===== config.mk =====
export PLATFORM = ihp-sg13g2
export DESIGN_NAME = rot_stream
export DESIGN_NICKNAME = d
export VERILOG_FILES = /design/src/rtl/rot_stream_pkg.sv /design/src/rtl/rot_stream_rot.sv /design/src/rtl/rot_stream.sv
export SDC_FILE = /design/constraint.sdc
export NUM_CORES = 1
export LEC_CHECK = 0
export CORE_MARGIN = 24
export CORE_UTILIZATION = 35
export DETAILED_ROUTE_END_ITERATION = 10
export DONT_BUFFER_PORTS = 1
export SLEW_MARGIN = 0
export SYNTH_ARGS = -nofsm -noshare
export SYNTH_HDL_FRONTEND = slang
export SYNTH_SLANG_ARGS = --single-unit

===== constraint.sdc =====
create_clock -name clk -period 3.7 [get_ports clk]
set_input_delay 0.74 -clock clk [delete_from_list [all_inputs] [get_ports clk]]
set_output_delay 0.74 -clock clk [all_outputs]
set_load 0.01 [all_outputs]

===== src/rtl/rot_stream_pkg.sv =====
// Shared definitions for the rotating stream block: operand widths,
// direction encoding and the direction-to-amount mapping used by the top.
package rot_stream_pkg;

   localparam int ROT_W = 8;
   localparam int AMT_W = 3;

   localparam logic DIR_RIGHT = 1'b0;
   localparam logic DIR_LEFT  = 1'b1;

   typedef logic [ROT_W-1:0] rot_data_t;
   typedef logic [AMT_W-1:0] rot_amt_t;

   // A left rotate by n equals a right rotate by (8 - n) mod 8, so the
   // rotator itself only ever needs to rotate right.
   function automatic rot_amt_t map_amt(input logic dir, input rot_amt_t amt);
      rot_amt_t mapped;
      if (dir == DIR_LEFT) begin
         mapped = rot_amt_t'(0) - amt;
      end else begin
         mapped = amt;
      end
      return mapped;
   endfunction

endpackage


===== src/rtl/rot_stream_rot.sv =====
// Purely combinational 8-bit rotate-right by a 3-bit amount.
module rot
   import rot_stream_pkg::*;
(
   input  rot_data_t data,
   input  rot_amt_t  amt,
   output rot_data_t result
);

   // Output bit i takes input bit (i + amt) mod 8; the 3-bit index wraps naturally.
   always_comb begin
      result = '0;
      for (int i = 0; i < ROT_W; i++) begin
         result[i] = data[AMT_W'(i) + amt];
      end
   end

endmodule


===== src/rtl/rot_stream.sv =====
// Rotates incoming bytes and queues the results in a small FIFO with
// valid/ready handshakes on both sides and a completed-transfer counter.
module rot_stream
   import rot_stream_pkg::*;
#(
   parameter int DEPTH = 2,
   parameter int CNT_W = 16
) (
   input  logic             clk,
   input  logic             rst,
   input  logic             in_valid,
   output logic             in_ready,
   input  logic [ROT_W-1:0] in_data,
   input  logic [AMT_W-1:0] in_amt,
   input  logic             in_dir,
   output logic             out_valid,
   input  logic             out_ready,
   output logic [ROT_W-1:0] out_data,
   output logic [CNT_W-1:0] done_cnt
);

   localparam int PTR_W = $clog2(DEPTH);

   logic [PTR_W:0] wr_ptr;
   logic [PTR_W:0] rd_ptr;
   logic [PTR_W:0] occupancy;
   rot_data_t      mem [DEPTH];
   rot_data_t      rotated;
   rot_amt_t       eff_amt;
   logic           push;
   logic           pop;

   assign eff_amt = map_amt(in_dir, in_amt);

   rot u_rot (
      .data   (in_data),
      .amt    (eff_amt),
      .result (rotated)
   );

   // Pointers carry one extra wrap bit so full and empty differ in occupancy.
   assign occupancy = wr_ptr - rd_ptr;
   assign in_ready  = !rst && (occupancy < (PTR_W+1)'(DEPTH));
   assign out_valid = (occupancy != '0);
   assign push      = in_valid && in_ready;
   assign pop       = out_valid && out_ready;
   assign out_data  = out_valid ? mem[rd_ptr[PTR_W-1:0]] : '0;

   always_ff @(posedge clk or posedge rst) begin
      if (rst) begin
         wr_ptr   <= '0;
         rd_ptr   <= '0;
         done_cnt <= '0;
      end else begin
         if (push) begin
            wr_ptr <= wr_ptr + 1'b1;
         end
         if (pop) begin
            rd_ptr   <= rd_ptr + 1'b1;
            done_cnt <= done_cnt + 1'b1;
         end
      end
   end

   // Storage needs no reset: an entry is only visible once the pointers cover it.
   always_ff @(posedge clk) begin
      if (push) begin
         mem[wr_ptr[PTR_W-1:0]] <= rotated;
      end
   end

endmodule


==> summary.txt, run 1 <==
Status
  – Status: complete, no violations

Yosys
  – Share of the synthesized area in the top cell type: 0.494
  – Fraction of the yosys area taken by sequential cells: 0.494
  – Most frequent cell after synthesis: sg13g2_dfrbpq_1
  – Count of unique library cells instantiated by Yosys: 22
  – Count of synthesis-stage warnings from yosys: 1
  – Ranking of synthesized cells by instance count: sg13g2_dfrbpq_1, sg13g2_mux2_1, sg13g2_xnor2_1
  – Primary flip-flop cell chosen by synthesis mapping: sg13g2_dfrbpq_1
  – Count of state elements after synthesis: 36
  – Synth Area per Inst: 20.5 sq um
  – Summed instance area of the synthesized netlist: approximately 0.0036 sq mm
  – Largest area contributor in the netlist: sg13g2_dfrbpq_1
  – Cells taking the most area after synthesis: sg13g2_dfrbpq_1, sg13g2_mux2_1, sg13g2_xnor2_1
  – Gate count of the mapped netlist: roughly 170

Pwr
  – Int Pwr: between 1000 and 1500 uW
  – Clock power share: 0.134
  – Net switching fraction of the power: 0.266
  – Leakage power: approximately 0.39 uW
  – Peak VDD IR: between 3 and 4 mV
  – Ratio of total power to cell area: approximately 360 mW/mm^2
  – Combinational power share: 0.275
  – Net switching power: about 360 uW
  – Sequential share of power: 0.591

Placement
  – Post-placement setup slack: ~1.9 ns
  – RePlAce Congestion: 0.556
  – Placed wire-length estimate: about 4600 um
  – Buffers on Ports: 0

Global routing
  – Global-route usage over all layers: 0.0373
  – First-pass GRT wire length: a little under 9000 um
  – Vias in the first global route: around 1300
  – Antenna violations before repair: 0
  – Maximum number of pins on one net before global-route repair: 14
  – Overall overflow remaining after global route: 0

Clocking
  – Root buffer selected by CTS: sg13g2_buf_4
  – Total setup buffers inserted after CTS: 0
  – Cts repair resizes: 0
  – Clock slew at reported path FFs: 0.04 ns
  – H-tree levels: 3
  – Post-CTS Hold Fix Bufs: 0
  – Clock latency on the worst-skew pair: between 0.2 and 0.25 ns
  – Num Clock Sinks: 36
  – Inserted Clock Buffers: 9
  – CTS tree: done
  – Max clock buf depth: 2

Worst setup path
  – Crit path max-delay cell type: sg13g2_dfrbpq_1
  – Kind of critical path: flop to primary output
  – Endpoint type of the worst setup path: primary output
  – Crit path max fanout: 8
  – Required @ worst endpoint: ~3.0 ns
  – Worst Path Arrival: around 1.2 ns
  – Cells along the critical path: xor2_1 > nor2_1 > buf_1 > nor2_1
  – Most prevalent standard cell on the critical path: sg13g2_nor2_1
  – Max incr delay on CP: approximately 0.27 ns
  – CP Launch Type: flop

Floorplan
  – Die outline height: roughly 150 um
  – Effective utilization at floorplan: 0.360
  – Die Area: ~0.022 sq mm
  – Boundary Pins: 42
  – Placeable core area: a little under 0.01 sq mm
  – Row count: 26
  – Number of well-tap cells placed: 0
  – Horizontal die dimension: ~150 um

Cells and area
  – Proportion of layout cells with a drive suffix above 1: 0.0537
  – Number of fillers in the final layout: between 600 and 700
  – Area used by sequential logic in the layout: approximately 0.0018 sq mm
  – Total inserted antenna cells: 0
  – Number of nets at the end of the flow: 219
  – Area growth syn-to-layout: 7.88%
  – Multi-input combinational cell area: roughly 0.0017 sq mm

Route
  – Mean routed wirelength per cell: about 28 um
  – Number of routed nets with antenna violations: 0
  – Detailed-routing iteration count for the pre-antenna-repair pass: 4
  – Iteration-0 DRC count of the detailed router: just over 60
  – Routed Wire Length: 5720 um
  – Remaining DRCs: 0
  – Via-per-instance ratio: ~5.8
  – Vias after detailed routing: 1180

Timing
  – Final hold violations: 0
  – Transition at the pin with the smallest max-transition slack: around 0.32 ns
  – Max-slew headroom: 0.872
  – Clock skew: 0.00414 ns
  – Clock period minus worst slack: 1.93 ns
  – Max Fclk: 518 MHz
  – Min setup slack post-route: around 1.8 ns
  – Worst hold slack: ~0.31 ns
  – Setup repair after global routing missed its margin: false
  – Setup Viol. Count Final: 0
  – Post-route setup TNS: 0 ns
  – Post-route fraction of the period consumed by the critical path: 0.522
  – Pins over their fanout limit: 0
  – Number of pins exceeding their max-slew limit in the final report: 0

Worst hold path
  – Path type of the worst min-delay path: flop to flop

Job
  – Max-capacitance violation count: 0
metal layers:
layer | share of wire | track usage | wire length (um)
Metal5 | 0 | 0 | 0
Metal4 | 0.011 | 0 | 62
Metal3 | 0.46 | 0.0594 | 2620
Metal2 | 0.53 | 0.0934 | 3040
state kept, by name, indices dropped and copies added (netlist names):
| name | flops |
|---|---|
| mem | 16 |
| done_cnt | 16 |
| rd_ptr | 2 |
| wr_ptr | 2 |
worst max-delay path: cells and delay by family (launching register included):
kind,cells,cell delay (ns)
xor gates and xnor gates,1,0.14
buffers and inverters,1,0.22
and+or+nand+nor,2,0.34
DFF,1,0.27
path summary, 6_finish.rpt:
kind / start / to / slack [ns] / cells after the start
worst max-delay path: rd_ptr[0] / out_data[5] / 1.77 / 4
min in group asynchronous: rst / wr_ptr[1] / 0.88 / 2
worst min register to register: done_cnt[15] / done_cnt[15] / 0.31 / 1
max in group asynchronous: rst / done_cnt[4] / 2.55 / 3
worst max register to register: rd_ptr[0] / done_cnt[14] / 2.31 / 5
worst min-delay path: done_cnt[15] / done_cnt[15] / 0.31 / 1
area by class of cell:
| class | instances | area share |
|---|---|---|
| multi-input cells | 127 | 0.450 |
| repair buffers | 8 | 0.0151 |
| clock inverters | 4 | 0.00566 |
| tie cells | 16 | 0.0302 |
| clock buffers | 9 | 0.0339 |
| flip-flops and latches | 36 | 0.458 |
| inverters | 5 | 0.00707 |
power by group through the flow:
stage / combinational (uW) / sequential (uW) / clock (uW)
4_1_cts: 393 / 815 / 190
3_3_place_gp: 389 / 819 / 0
2_1_floorplan: 319 / 787 / 0
5_1_grt: 429 / 828 / 206
6_report: 376 / 808 / 183
3_5_place_dp: 391 / 821 / 0
cell usage in the layout (no fill, tap or decap), drive strengths merged:
cell type   n
nand2      10
a21oi       8
buf        17
nand3       3
nor2b      12
xor2        8
xnor2      21
dfrbpq     36
nor4        2
and2        2
and3        2
o21ai       4
mux4        4
mux2       32
nor3        1
tiehi      16
nand4       4
inv         9
a21o        1
nor2       11
and4        2
kinds of logic (layout without fill, tap and decap cells):
| kind of cell | count (synthesis) | after routing | share of synthesized area |
|---|---|---|---|
| AND/OR/NAND/NOR | 49 | 49 | 0.128 |
| multiplexers | 36 | 36 | 0.205 |
| flip-flops | 36 | 36 | 0.494 |
| buffers and inverters | 10 | 26 | 0.0183 |
| other | 1 | 16 | 0.00203 |
| AO/OA/AOI/OAI | 13 | 13 | 0.0341 |
| XOR/XNOR | 29 | 29 | 0.118 |
per-stage QoR:
stage                     instances  total power, uW  utilization  instance area (sq um)
final                           205             1370        0.389                   3850
after global routing            205             1460        0.389                   3850
after CTS                       205             1400        0.389                   3850
after detailed placement        192             1210        0.373                   3700
after global placement          192             1210        0.373                   3700
after floorplan                 189             1110            -                   3680
Power figures use the tool's default switching activity.
==> run 2, diff against run 1 <==
Settings changed: ABC_AREA from default to 1.
Clock period 3.7 ns to 1.7 ns, I/O delays scaled along.
==> run 2 against run 1 <==
Final area rose by 6.3%. Routed wire length rose by 17%. Utilization fell by 0.54 points. Clock skew rose by 0.0025 ns. Hold slack got worse by 0.064 ns. Synthesized cell count rose by 53%. Die area rose by 5.1%. Area after synthesis rose by 7.5%.
==> summary.txt, run 2 <==
Floorplan
  – Horizontal die dimension: 153 um (+2.5%)
  – Placeable core area: 0.0107 sq mm (+7.8%)
  – Row count: 27 (+3.8%)
  – Die outline height: 153 um (+2.5%)
  – Effective utilization at floorplan: 0.359 (-0.000929)
  – Number of well-tap cells placed: 0 (unchanged)
  – Boundary Pins: 42 (unchanged)
  – Die Area: 0.0233 sq mm (+5.1%)

Clocking
  – Clock slew at reported path FFs: 0.04 ns (about the same)
  – Root buffer selected by CTS: sg13g2_buf_4
  – Inserted Clock Buffers: 9 (unchanged)
  – Max clock buf depth: 2 (unchanged)
  – Num Clock Sinks: 36 (unchanged)
  – H-tree levels: 3 (unchanged)
  – Clock latency on the worst-skew pair: 0.23 ns (about the same)
  – CTS tree: done
  – Post-CTS Hold Fix Bufs: 0 (unchanged)
  – Total setup buffers inserted after CTS: 0 (unchanged)
  – Cts repair resizes: 0 (unchanged)

Worst hold path
  – Hold Path End: wr_ptr[0]
  – HP Start: in_valid
  – Path type of the worst min-delay path: input pin to flop
  – Cell count of the worst hold path: 2 (+1)

Timing
  – Post-route setup TNS: 0 ns (unchanged)
  – Setup Viol. Count Final: 0 (unchanged)
  – Pins over their fanout limit: 0 (unchanged)
  – Clock skew: 0.00667 ns (+0.00253 ns)
  – Max-slew headroom: 0.900 (+0.0275)
  – Post-route fraction of the period consumed by the critical path: 0.877
  – Number of pins exceeding their max-slew limit in the final report: 0 (unchanged)
  – Clock period minus worst slack: ~1.5 ns
  – Max Fclk: ~670 MHz
  – Final hold violations: 0 (unchanged)
  – Setup repair after global routing missed its margin: false
  – Transition at the pin with the smallest max-transition slack: 0.252 ns (-0.0688 ns)

Yosys
  – Count of unique library cells instantiated by Yosys: 28 (+27%)
  – Compound-cell area share of the yosys netlist: 0.0794 (+0.0454)
  – Count of state elements after synthesis: 36 (unchanged)
  – Share of the synthesized area in the top cell type: 0.460 (-0.0346)
  – Summed instance area of the synthesized netlist: 0.00384 sq mm (+7.5%)
  – Gate count of the mapped netlist: 266 (+53%)
  – Fraction of the yosys area taken by sequential cells: 0.460 (-0.0346)
  – Ranking of synthesized cells by instance count: sg13g2_nand2_1, sg13g2_dfrbpq_1, sg13g2_nand3_1
  – Synth Area per Inst: 14.4 sq um (-30%)
  – Largest area contributor in the netlist: sg13g2_dfrbpq_1
  – Combinational family with the most area after synthesis: simple AND/OR/NAND/NOR gates
  – Cells taking the most area after synthesis: sg13g2_dfrbpq_1, sg13g2_nand2_1, sg13g2_nand3_1
  – Primary flip-flop cell chosen by synthesis mapping: sg13g2_dfrbpq_1
  – Post-synthesis share of cell area spent on xor and xnor gates: 0.0719 (-0.0461)
  – Fraction of the mapped netlist area in simple logic gates: 0.307 (+0.179)
  – Most frequent cell after synthesis: sg13g2_nand2_1
  – Count of synthesis-stage warnings from yosys: 1 (unchanged)
  – Share of cell area taken by muxes after synthesis: 0 (-0.205)

Pwr
  – Combinational power share: 0.276 (about the same)
  – Net switching fraction of the power: 0.304 (+0.0387)
  – Ratio of total power to cell area: 721 mW/mm^2 (+100%)
  – Net switching power: 898 uW (+150%)
  – Sequential share of power: 0.586 (-0.005)
  – Int Pwr: 2050 uW (+100%)
  – Peak VDD IR: 4.87 mV (+36%)
  – Clock power share: 0.137 (+0.003)
  – Leakage power: 0.426 uW (+8.8%)

Global routing
  – Vias in the first global route: 1689 (+33%)
  – Overall overflow remaining after global route: 0 (unchanged)
  – Antenna violations before repair: 0 (unchanged)
  – Maximum number of pins on one net before global-route repair: 14 (unchanged)
  – First-pass GRT wire length: 10300 um (+19%)
  – Global-route usage over all layers: 0.0403 (+0.00308)

Route
  – Via-per-instance ratio: 5.58 (-3.0%)
  – Vias after detailed routing: 1681 (+42%)
  – Mean routed wirelength per cell: 22.2 um (-20%)
  – Routed Wire Length: 6680 um (+17%)
  – Remaining DRCs: 0 (unchanged)
  – Number of routed nets with antenna violations: 0 (unchanged)
  – Detailed-routing iteration count for the pre-antenna-repair pass: 4 (unchanged)
  – Iteration-0 DRC count of the detailed router: 65 (+6.6%)

Worst setup path
  – Worst setup slack for register-to-register paths: 0.39 ns (-1.92 ns)
  – CP Launch Type: flop
  – Worst Path Arrival: 1.15 ns (-0.04 ns)
  – Crit path max fanout: 5 (-3)
  – Worst-case reg-to-reg path depth: 9 (+4)
  – Endpoint type of the worst setup path: primary output
  – Kind of critical path: flop to primary output
  – Worst reg2reg path endpoint: mem[1][0]
  – Origin of the critical flop-to-flop path: rd_ptr[0]
  – Required @ worst endpoint: 1.36 ns (-1.60 ns)

Cells and area
  – Area growth syn-to-layout: 6.67%
  – Commonest non-fill, non-tap cell in the layout: sg13g2_nand2_1
  – Area used by sequential logic in the layout: 0.00176 sq mm (unchanged)
  – Number of nets at the end of the flow: 315 (+44%)
  – Final std cells w/o fill: 301 (+47%)
  – Leading cell types in the layout, fill and taps excluded: sg13g2_nand2_1, sg13g2_dfrbpq_1, sg13g2_inv_1, sg13g2_nand3_1, sg13g2_o21ai_1
  – Total inserted antenna cells: 0 (unchanged)
  – Multi-input combinational cell area: 0.00176 sq mm (+1.6%)
  – Number of fillers in the final layout: 691 (+9.3%)
  – Proportion of layout cells with a drive suffix above 1: 0.103 (+0.0493)

Job
  – Max-capacitance violation count: 0 (unchanged)

Status
  – Status: complete, no violations

Placement
  – RePlAce Congestion: 0.523 (-5.8%)
  – Buffers on Ports: 0 (unchanged)
  – Placed cell count: 288 (+50%)
  – Placed wire-length estimate: 5410 um (+19%)
## run 2: cell count changes after synthesis, moves of 6 or more
cell	delta
sg13g2_nand2_1	+62
sg13g2_mux2_1	-32
sg13g2_nand3_1	+26
sg13g2_inv_1	+21
sg13g2_o21ai_1	+13
sg13g2_nor2b_1	-10
sg13g2_a21oi_1	+7
sg13g2_xnor2_1	-7
sg13g2_nand2_2	+6
sg13g2_nand2b_1	+6
sg13g2_nor2_2	+6
## run 2: worst max path at each step
stage | startpoint | to | slack [ns] | depth (start not counted)
after floorplan | rst | mem[0][3] | 0.34 | 8
after global placement | in_amt[1] | mem[1][5] | 0.40 | 10
after detailed placement | in_amt[1] | mem[1][2] | 0.38 | 10
after CTS | rd_ptr[0] | out_data[4] | 0.19 | 4
after global routing | rd_ptr[0] | out_data[0] | 0.13 | 5
final | rd_ptr[0] | out_data[0] | 0.21 | 4
## run 2: area by class of cell
cell class	count	area share
repair buffers	12	0.0217
flip-flops and latches	36	0.431
tie cells	16	0.0284
clock inverters	4	0.00532
inverters	31	0.0519
multi-input cells	193	0.430
clock buffers	9	0.0319
## run 2: per-stage QoR
step | utilization | cell area [sq um] | hold WS [ns] | setup WS [ns] | power (uW)
after floorplan | - | 3950 | 0.264 | 0.337 | 2390
after global placement | 0.369 | 3940 | 0.275 | 0.396 | 2570
after detailed placement | 0.369 | 3940 | 0.280 | 0.379 | 2590
after CTS | 0.383 | 4090 | 0.236 | 0.190 | 3000
after global routing | 0.383 | 4090 | 0.230 | 0.130 | 3160
final | 0.383 | 4090 | 0.248 | 0.209 | 2950
## run 2: kinds of logic after synthesis
logic type      after synthesis
compound gates               33
xor+xnor                     19
buf+inv                      36
flops                        36
other cells                   1
simple gates                141
## run 2: metal layers
metal / GRT usage / vias up / wire length (um)
Metal1: - / 923 / -
Metal2: 0.0943 / 734 / 3300
Metal3: 0.0696 / 24 / 3300
Metal4: 0 / 0 / 84
Metal5: 0 / - / 0
## run 2: worst max-delay path, cell delays in order, from the launching register on
cell and delay, ns:
sg13g2_dfrbpq_1 0.32, sg13g2_buf_1 0.19, sg13g2_buf_1 0.15, sg13g2_nand2_1 0.08
sg13g2_a21oi_1 0.19
## run 2: power by group through the flow
stage                     Sequential (uW)  Clock [uW]  Combinational [uW]
after floorplan                      1690           0                 697
after global placement               1740           0                 827
after detailed placement             1750           0                 837
after CTS                            1740         420                 841
after global routing                 1760         459                 943
final                                1730         406                 815
==> run 3, diff against run 2 <==
Settings changed: SYNTH_HIERARCHICAL from default to 1.
==> run 3 against run 2 <==
Fmax down 0.85%. Register-to-register slack worse by 0.02 ns. Worst setup slack worse by 0.013 ns. Die area shrank 0.39%. Highest routed layer unchanged. Area after synthesis decreased by 0.57%. Critical path depth is the same. Routed wire length down 2.2%. Utilization grew 1.3 points.
==> summary.txt, run 3 <==
Pwr
  – Total Power: 2850 uW (-3.5%)
  – Peak VDD IR: 4.98 mV (+2.2%)
  – Ratio of total power to cell area: 702 mW/mm^2 (-2.6%)
  – Leakage power: 0.397 uW (-6.7%)

Placement
  – Placed Area: 0.00390 sq mm (-0.92%)
  – Placed wire-length estimate: 5410 um (about the same)
  – RePlAce Congestion: 0.520 (-0.57%)
  – Placed cell count: 290 (+0.69%)
  – Buffers on Ports: 0 (unchanged)

Yosys
  – Combinational family with the most area after synthesis: simple AND/OR/NAND/NOR gates
  – Gate count of the mapped netlist: 269 (+1.1%)
  – Ranking of synthesized cells by instance count: sg13g2_nand2_1, sg13g2_dfrbpq_1, sg13g2_inv_1
  – Primary flip-flop cell chosen by synthesis mapping: sg13g2_dfrbpq_1
  – Count of synthesis-stage warnings from yosys: 4 (+3)
  – Synth Area per Inst: 14.2 sq um (-1.7%)
  – Fraction of the yosys area taken by sequential cells: 0.462 (+0.00262)
  – Fraction of the mapped netlist area in simple logic gates: 0.301 (-0.00585)
  – Count of unique library cells instantiated by Yosys: 22 (-21%)
  – Count of state elements after synthesis: 36 (unchanged)
  – Post-synthesis share of cell area spent on xor and xnor gates: 0.0913 (+0.0194)
  – Summed instance area of the synthesized netlist: 0.00382 sq mm (-0.57%)
  – Largest area contributor in the netlist: sg13g2_dfrbpq_1
  – Cells taking the most area after synthesis: sg13g2_dfrbpq_1, sg13g2_nand2_1, sg13g2_xnor2_1
  – Compound-cell area share of the yosys netlist: 0.0713 (-0.00811)
  – Share of cell area taken by muxes after synthesis: 0 (unchanged)
  – Share of the synthesized area in the top cell type: 0.462 (+0.00262)
  – Most frequent cell after synthesis: sg13g2_nand2_1

Cells and area
  – Area growth syn-to-layout: 6.32%
  – Commonest non-fill, non-tap cell in the layout: sg13g2_nand2_1
  – Leading cell types in the layout, fill and taps excluded: sg13g2_nand2_1, sg13g2_dfrbpq_1, sg13g2_inv_1, sg13g2_nand3_1
  – Non-Filler Cell Area, Final: 0.00406 sq mm (-0.89%)
  – Total inserted antenna cells: 0 (unchanged)
  – Number of fillers in the final layout: 671 (-2.9%)
  – Number of nets at the end of the flow: 317 (+0.63%)
  – Proportion of layout cells with a drive suffix above 1: 0.0792 (-0.0238)
  – Final std cells w/o fill: 303 (+0.66%)

Clocking
  – Inserted Clock Buffers: 9 (unchanged)
  – Num Clock Sinks: 36 (unchanged)
  – Clock slew at reported path FFs: 0.04 ns (about the same)
  – Total setup buffers inserted after CTS: 0 (unchanged)
  – Clock latency on the worst-skew pair: 0.23 ns (about the same)
  – Cts repair resizes: 0 (unchanged)
  – Root buffer selected by CTS: sg13g2_buf_4
  – Max clock buf depth: 2 (unchanged)
  – Post-CTS Hold Fix Bufs: 0 (unchanged)
  – H-tree levels: 3 (unchanged)
  – CTS tree: done

Route
  – Routed Wire Length: 6530 um (-2.2%)
  – Number of routed nets with antenna violations: 0 (unchanged)
  – Vias after detailed routing: 1726 (+2.7%)
  – Detailed-routing iteration count for the pre-antenna-repair pass: 4 (unchanged)
  – Iteration-0 DRC count of the detailed router: 54 (-17%)
  – Mean routed wirelength per cell: 21.6 um (-2.9%)
  – Routed Metal2 length: 3290 um (-0.27%)
  – Via-per-instance ratio: 5.70 (+2.0%)
  – Sum of Metal4 wire segment lengths after detailed routing: 103 um (+23%)
  – Routed length on Metal3: 3140 um (-4.8%)
  – Remaining DRCs: 0 (unchanged)

Floorplan
  – Placeable core area: 0.0102 sq mm (-4.1%)
  – Die outline height: 152 um (-0.20%)
  – Row count: 26 (-3.7%)
  – Die Area: 0.0232 sq mm (-0.39%)
  – Horizontal die dimension: 152 um (-0.20%)
  – Boundary Pins: 42 (unchanged)
  – Effective utilization at floorplan: 0.373 (+0.0134)
  – Number of well-tap cells placed: 0 (unchanged)

Timing
  – Transition at the pin with the smallest max-transition slack: 0.416 ns (+0.165 ns)
  – Max Fclk: 665 MHz (-0.85%)
  – Worst hold slack: 0.289 ns (+0.0414 ns)
  – Setup Viol. Count Final: 0 (unchanged)
  – Final hold violations: 0 (unchanged)
  – Setup repair after global routing missed its margin: false
  – Post-route setup TNS: 0 ns (unchanged)
  – Max-slew headroom: 0.834 (-0.0657)
  – Number of pins exceeding their max-slew limit in the final report: 0 (unchanged)
  – Clock skew: 0.00621 ns (-0.000460 ns)
  – Pins over their fanout limit: 0 (unchanged)
  – Post-route fraction of the period consumed by the critical path: 0.884 (+0.00751)
  – Clock period minus worst slack: 1.50 ns (+0.0128 ns)

Global routing
  – Global-route usage over all layers: 0.0395 (-0.000817)
  – Antenna violations before repair: 0 (unchanged)
  – Overall overflow remaining after global route: 0 (unchanged)
  – Maximum number of pins on one net before global-route repair: 17 (+3)
  – Vias in the first global route: 1726 (+2.2%)
  – First-pass GRT wire length: 10500 um (+2.0%)

Worst hold path
  – Path type of the worst min-delay path: flop to flop

Worst setup path
  – Kind of critical path: flop to primary output
  – Worst Path Arrival: 1.16 ns (about the same)
  – Required @ worst endpoint: 1.36 ns (about the same)
  – CP Launch Type: flop
  – Endpoint type of the worst setup path: primary output
  – Crit path max fanout: 8 (+3)

Job
  – Max-capacitance violation count: 0 (unchanged)

Status
  – Status: complete, no violations
-- run 3: cell count changes in the layout (fill, tap and decap cells not counted), sizes merged, moves of 2 or more --
cell,change
nand3b,-2
nand2b,-5
nand4,+3
nand2,+20
nand3,-9
nor3,+3
nor2,-8
a21oi,-4
xnor2,+4
-- run 3: worst max-delay path: stages, from the launching register on --
cell and delay (ns):
sg13g2_dfrbpq_1 0.21, sg13g2_xnor2_1 0.12, sg13g2_nand3_1 0.23, sg13g2_inv_1 0.23, sg13g2_a21oi_1 0.14
-- run 3: metal layers --
metal,up-vias,share of wire,track usage
Metal1,924,-,-
Metal4,0,0.016,0
Metal2,777,0.50,0.0944
Metal5,-,0,0
Metal3,25,0.48,0.0666
-- run 3: worst paths after layout --
path	startpoint	to	slack (ns)	depth (start not counted)
max	rd_ptr[1]	out_data[1]	0.20	4
max in group asynchronous	rst	done_cnt[11]	1.03	2
min reg2reg	mem[0][1]	mem[0][1]	0.29	2
min	mem[0][1]	mem[0][1]	0.29	2
max reg2reg	done_cnt[0]	done_cnt[15]	0.37	8
min in group asynchronous	rst	rd_ptr[1]	0.41	1
-- run 3: logic make-up after synthesis --
family                    count (synthesis)
AOI/OAI and AO/OA                        30
xor gates and xnor gates                 24
buffers and inverters                    36
DFF                                      36
other                                     1
and+or+nand+nor                         142
-- run 3: cell type report --
type | instances | area [sq um] | area share
multi-input cells | 196 | 1770 | 0.436
flip-flops and latches | 36 | 1760 | 0.435
inverters | 31 | 174 | 0.0429
clock buffers | 9 | 131 | 0.0322
tie cells | 16 | 116 | 0.0286
repair buffers | 11 | 79.8 | 0.0197
clock inverters | 4 | 21.8 | 0.00537
-- run 3: where the power goes --
group	switching (uW)	internal, uW
Clock	197	201
Combinational	482	271
Sequential	167	1530
-- run 3: stage by stage --
stage	utilization	setup WS, ns
2_1_floorplan	-	0.307
3_3_place_gp	0.381	0.150
3_5_place_dp	0.381	0.100
4_1_cts	0.396	0.104
5_1_grt	0.396	0.00931
6_report	0.396	0.196
